$ cat config.mk
export PLATFORM = asap7
export DESIGN_NAME = reg_op_sequencer
export DESIGN_NICKNAME = d
export VERILOG_FILES = /design/src/rtl/reg_op_sequencer.sv
export SDC_FILE = /design/constraint.sdc
export NUM_CORES = 1
export LEC_CHECK = 0
export BUFFER_PORTS_ARGS = -buffer_cell BUFx2_ASAP7_75t_R
export CORE_MARGIN = 2
export CORE_UTILIZATION = 50
export CORNER = BC
export CTS_CLUSTER_SIZE = 30
export DETAILED_ROUTE_END_ITERATION = 10
export GPL_TIMING_DRIVEN = 0
export PLACE_DENSITY = 0.78
export SETUP_SLACK_MARGIN = 30.0
export SLEW_MARGIN = 20
export SYNTH_ARGS = -nofsm -noshare
export SYNTH_HDL_FRONTEND = slang
export SYNTH_SLANG_ARGS = --single-unit
$ cat constraint.sdc
# times in ps, capacitances in fF
create_clock -name clk -period 550 [get_ports clk]
set_input_delay 27.5 -clock clk [delete_from_list [all_inputs] [get_ports clk]]
set_output_delay 27.5 -clock clk [all_outputs]
set_load 3 [all_outputs]
$ cat src/rtl/reg_op_sequencer.sv
// Round-robin sequencer that owns the control strobes of a shared 4-bit shift/count register.
// Optional mid-command abort input is enabled by defining REG_OP_SEQUENCER_ABORT_EN.
module reg_op_sequencer #(
  parameter int unsigned DW    = 4,
  parameter int unsigned CNT_W = 3
) (
  input  logic             clk,
  input  logic             rst,
  input  logic             vld0,
  input  logic [2:0]       op0,
  input  logic [DW-1:0]    dat0,
  input  logic             sb0,
  input  logic [CNT_W-1:0] cnt0,
  output logic             rdy0,
  output logic             done0,
  input  logic             vld1,
  input  logic [2:0]       op1,
  input  logic [DW-1:0]    dat1,
  input  logic             sb1,
  input  logic [CNT_W-1:0] cnt1,
  output logic             rdy1,
  output logic             done1,
`ifdef REG_OP_SEQUENCER_ABORT_EN
  input  logic             abort,
`endif
  output logic             r_cl,
  output logic             r_ld,
  output logic [DW-1:0]    r_in,
  output logic             r_inc,
  output logic             r_dec,
  output logic             r_sr,
  output logic             r_ir,
  output logic             r_sl,
  output logic             r_il,
  output logic             busy
);

  localparam logic [2:0] OP_CLR  = 3'd1;
  localparam logic [2:0] OP_LOAD = 3'd2;
  localparam logic [2:0] OP_INC  = 3'd3;
  localparam logic [2:0] OP_DEC  = 3'd4;
  localparam logic [2:0] OP_SHR  = 3'd5;
  localparam logic [2:0] OP_SHL  = 3'd6;

  typedef enum logic {S_IDLE, S_EXEC} state_t;

  state_t           r_state;
  logic             r_rr;
  logic             r_own;
  logic [CNT_W-1:0] r_cnt;
  logic             r_done0;
  logic             r_done1;

  logic             w_idle;
  logic             w_gnt0;
  logic             w_gnt1;
  logic             w_hs;
  logic             w_sel;
  logic [2:0]       w_op;
  logic [DW-1:0]    w_dat;
  logic             w_sb;
  logic [CNT_W-1:0] w_cnt;
  logic             w_multi;
  logic [CNT_W-1:0] w_len_m1;
  logic             w_abort;
  logic             w_last;

`ifdef REG_OP_SEQUENCER_ABORT_EN
  assign w_abort = abort;
`else
  assign w_abort = 1'b0;
`endif

  // Grant: a lone requester wins; on contention the rr pointer decides.
  assign w_idle  = (r_state == S_IDLE) && !rst;
  assign w_gnt0  = vld0 && (!vld1 || !r_rr);
  assign w_gnt1  = vld1 && (!vld0 || r_rr);
  assign rdy0    = w_idle && w_gnt0;
  assign rdy1    = w_idle && w_gnt1;
  assign w_hs    = w_idle && (vld0 || vld1);
  assign w_sel   = w_gnt1;

  assign w_op    = w_sel ? op1  : op0;
  assign w_dat   = w_sel ? dat1 : dat0;
  assign w_sb    = w_sel ? sb1  : sb0;
  assign w_cnt   = w_sel ? cnt1 : cnt0;

  // Only the counted ops repeat; a zero count still runs once.
  assign w_multi  = (w_op >= OP_INC) && (w_op <= OP_SHL);
  assign w_len_m1 = (w_multi && (w_cnt != '0)) ? (w_cnt - CNT_W'(1)) : '0;

  assign w_last  = (r_cnt == '0) || w_abort;
  assign done0   = r_done0 || (w_abort && busy && !r_own);
  assign done1   = r_done1 || (w_abort && busy && r_own);

  always_ff @(posedge clk) begin
    if (rst) begin
      r_state <= S_IDLE;
      r_rr    <= 1'b0;
      r_own   <= 1'b0;
      r_cnt   <= '0;
      r_done0 <= 1'b0;
      r_done1 <= 1'b0;
      r_cl    <= 1'b0;
      r_ld    <= 1'b0;
      r_in    <= '0;
      r_inc   <= 1'b0;
      r_dec   <= 1'b0;
      r_sr    <= 1'b0;
      r_ir    <= 1'b0;
      r_sl    <= 1'b0;
      r_il    <= 1'b0;
      busy    <= 1'b0;
    end else begin
      case (r_state)
        S_IDLE: begin
          if (w_hs) begin
            r_state <= S_EXEC;
            r_rr    <= !w_sel;
            r_own   <= w_sel;
            r_cnt   <= w_len_m1;
            r_done0 <= (w_len_m1 == '0) && !w_sel;
            r_done1 <= (w_len_m1 == '0) && w_sel;
            r_cl    <= (w_op == OP_CLR);
            r_ld    <= (w_op == OP_LOAD);
            r_in    <= (w_op == OP_LOAD) ? w_dat : '0;
            r_inc   <= (w_op == OP_INC);
            r_dec   <= (w_op == OP_DEC);
            r_sr    <= (w_op == OP_SHR);
            r_ir    <= (w_op == OP_SHR) && w_sb;
            r_sl    <= (w_op == OP_SHL);
            r_il    <= (w_op == OP_SHL) && w_sb;
            busy    <= 1'b1;
          end
        end
        S_EXEC: begin
          if (w_last) begin
            r_state <= S_IDLE;
            r_cnt   <= '0;
            r_done0 <= 1'b0;
            r_done1 <= 1'b0;
            r_cl    <= 1'b0;
            r_ld    <= 1'b0;
            r_in    <= '0;
            r_inc   <= 1'b0;
            r_dec   <= 1'b0;
            r_sr    <= 1'b0;
            r_ir    <= 1'b0;
            r_sl    <= 1'b0;
            r_il    <= 1'b0;
            busy    <= 1'b0;
          end else begin
            // Strobes hold; done is raised for the cycle where the count reaches zero.
            r_cnt   <= r_cnt - CNT_W'(1);
            r_done0 <= (r_cnt == CNT_W'(1)) && !r_own;
            r_done1 <= (r_cnt == CNT_W'(1)) && r_own;
          end
        end
        default: r_state <= S_IDLE;
      endcase
    end
  end

endmodule
==> out/results.txt <==
Pwr per Cell Area -> 6180 nW/µm²
fraction of layout cells with a size suffix above 1 -> 43.5%
die span in y -> 10.2 µm
Biggest register -> r_in
Period Utilization, post-route -> 36.5%
first-pass GRT wire length -> 714 µm
register area -> 6.12 µm²
Area Overhead vs Synth -> 23.5%
std cell rows -> 22
Final Hold Fails -> 0
H-tree depth -> 1
critical path's most frequent cell -> BUFx2
wire per inst -> 1.74 µm
TritonCTS buffer count -> 3
flops & latches, synth -> 21
critical path class -> reg2out
Max Slew Vio Count -> 0
hold_ws -> 3.94 ps
global-route congestion overflow total -> 0
CP Cell Sequence -> BUFx3 > AND2x2 > OA211x2 > BUFx2 > BUFx2
Root Buffer -> BUFx2
post-synth top area share -> 31.5%
post-synthesis instance area -> 19.4 µm²
wl on M2 -> 168 µm
highest metal used -> M5
Final Total Pwr -> 0.148 mW
worst path buffer plus inverter count -> 3
vias in the first global route -> 1,573
Clock Sinks -> 21
Final min period -> 200 ps
number of synthesis warnings -> 1
# port buffers -> 41
CP max FO -> 9
Required @ worst endpoint -> 523 ps
synth cell count leaders -> INVx1, DFFHQNx1, AND3x1, AO21x1
ys async rst share -> 0%
top post-synthesis cells by area -> DFFHQNx1, AND3x1, AO21x1
CP arrival -> 173 ps
CTS tree -> done
Die Area -> 105 µm²
Tightest Pin Transition -> 39.6 ps
worst-skew pair later-pin latency -> 35 ps
Post-Place Setup Slack -> 351 ps
GRT Overall Usage -> 5.34%
status -> finished clean
Clock Path Buffers -> 2
max-slew headroom at the worst pin -> 87.6%
HP Class -> in2reg
post-route setup slack -> 350 ps
Startpoint Class -> register
M3 WL -> 197 µm
skew final -> 2.24 ps
TNS Setup -> 0 ps
slowest stage delay, CP -> 38 ps
routability cong. -> 0.507
Nets -> 236
clock-pin slew on the worst setup and hold paths -> 27 ps
max-cap viol count -> 0
post-layout util -> 65.6%
top cell type by total area after synthesis -> DFFHQNx1
Largest regs -> r_in x4, r_cnt x3
core outline area -> 36.6 µm²
syn_area_per_cell -> 0.118 µm²
Most used DFF post-synth -> DFFHQNx1
Distinct cells, synth -> 30
pin count of the biggest net entering global routing -> 12
post-cts sizing count -> 0
Initial Utilization -> 53.1%
max reg flops -> 4
CTS hold repair buffers -> 0
Max rail drop VDD -> 0.00160 V
ANT nets after route -> 0
DP Wirelength -> 374 µm
Final Setup Violations -> 0
final WL -> 441 µm
post-CTS setup buffers -> 0
most numerous cell in the Yosys netlist -> INVx1
Lkg Pwr -> 15.2 nW
fmax -> 4990 MHz
RSZ-0062 raised after global routing -> false
CP max-delay cell -> DFFHQNx1
Via density -> 6.27
endpoint class of the critical path -> output port
DRT iter0 DRCs -> 11
Mapped Nets -> 190
WL M4 -> 44 µm
area of the multi-input gates -> 11.4 µm²
num ports -> 43
Post-Synthesis Cells -> 164
TritonRoute pass-1 iters -> 2
fillers -> 226
Remaining DRCs -> 0
critical path's top delay family -> buffers and inverters
via count -> 1,587
ant diodes -> 0
die width -> 10.2 µm
sequential element share of the synthesized area -> 31.5%
[layer usage]
layer	vias up	GRT usage [%]
M7	-	0
M6	0	0
M5	0	2.50
M4	28	2.62
M3	96	10.2
M2	811	10.8
M1	652	-
[final timing paths]
| path | depth (start not counted) | slack (ps) | end | start |
|---|---|---|---|---|
| max | 5 | 350 | rdy0 | r_state |
| min | 2 | 4 | r_dec | rst |
| max reg2reg | 7 | 352 | r_in[2] | r_rr |
| min reg2reg | 1 | 45 | r_done1 | r_done1 |
[cells in the final DEF (no fill, tap or decap), types with 2 or more instances in the layout]
| cell | count |
|---|---|
| BUFx2 | 48 |
| INVx1 | 22 |
| DFFHQNx1 | 21 |
| AND3x1 | 16 |
| AO21x1 | 13 |
| AND2x2 | 10 |
| NOR2x1 | 10 |
| OA21x2 | 10 |
| AO32x1 | 8 |
| OR3x1 | 7 |
| AOI21x1 | 7 |
| NAND2x1 | 4 |
| AND2x4 | 4 |
| BUFx3 | 3 |
| OA211x2 | 3 |
| NAND2x2 | 3 |
| AO21x2 | 3 |
| OR4x1 | 3 |
| BUFx6f | 2 |
| OAI21x1 | 2 |
[logic make-up (layout without fill, tap and decap cells)]
| logic type | Yosys count | count (layout) | synth area share (%) |
|---|---|---|---|
| and+or+nand+nor | 60 | 60 | 29.6 |
| AOI/OAI and AO/OA | 49 | 49 | 27.3 |
| DFF | 21 | 21 | 31.5 |
| xor gates and xnor gates | 2 | 2 | 1.73 |
| buffers and inverters | 32 | 77 | 9.83 |
[where the power goes]
group | internal (mW) | total, mW | switching (mW)
sequential | 0.0629 | 0.0661 | 0.00322
combinational | 0.0258 | 0.0544 | 0.0285
clock | 0.00976 | 0.0278 | 0.0180
[metrics by stage]
stage               area [µm²]  std cells
floorplan                 19.4        164
global placement          23.7        249
detailed placement        23.7        249
CTS                       24.0        253
global route              24.0        253
finish                    24.0        253
[final cells by class]
type	instances	area share, %
buffer	9	3.71
multi-input combinational	111	47.5
inverter	23	4.26
clock buffer	4	1.22
tap	44	5.35
sequential	21	25.5
timing repair buffer	41	12.5
Power figures use the tool's default switching activity.
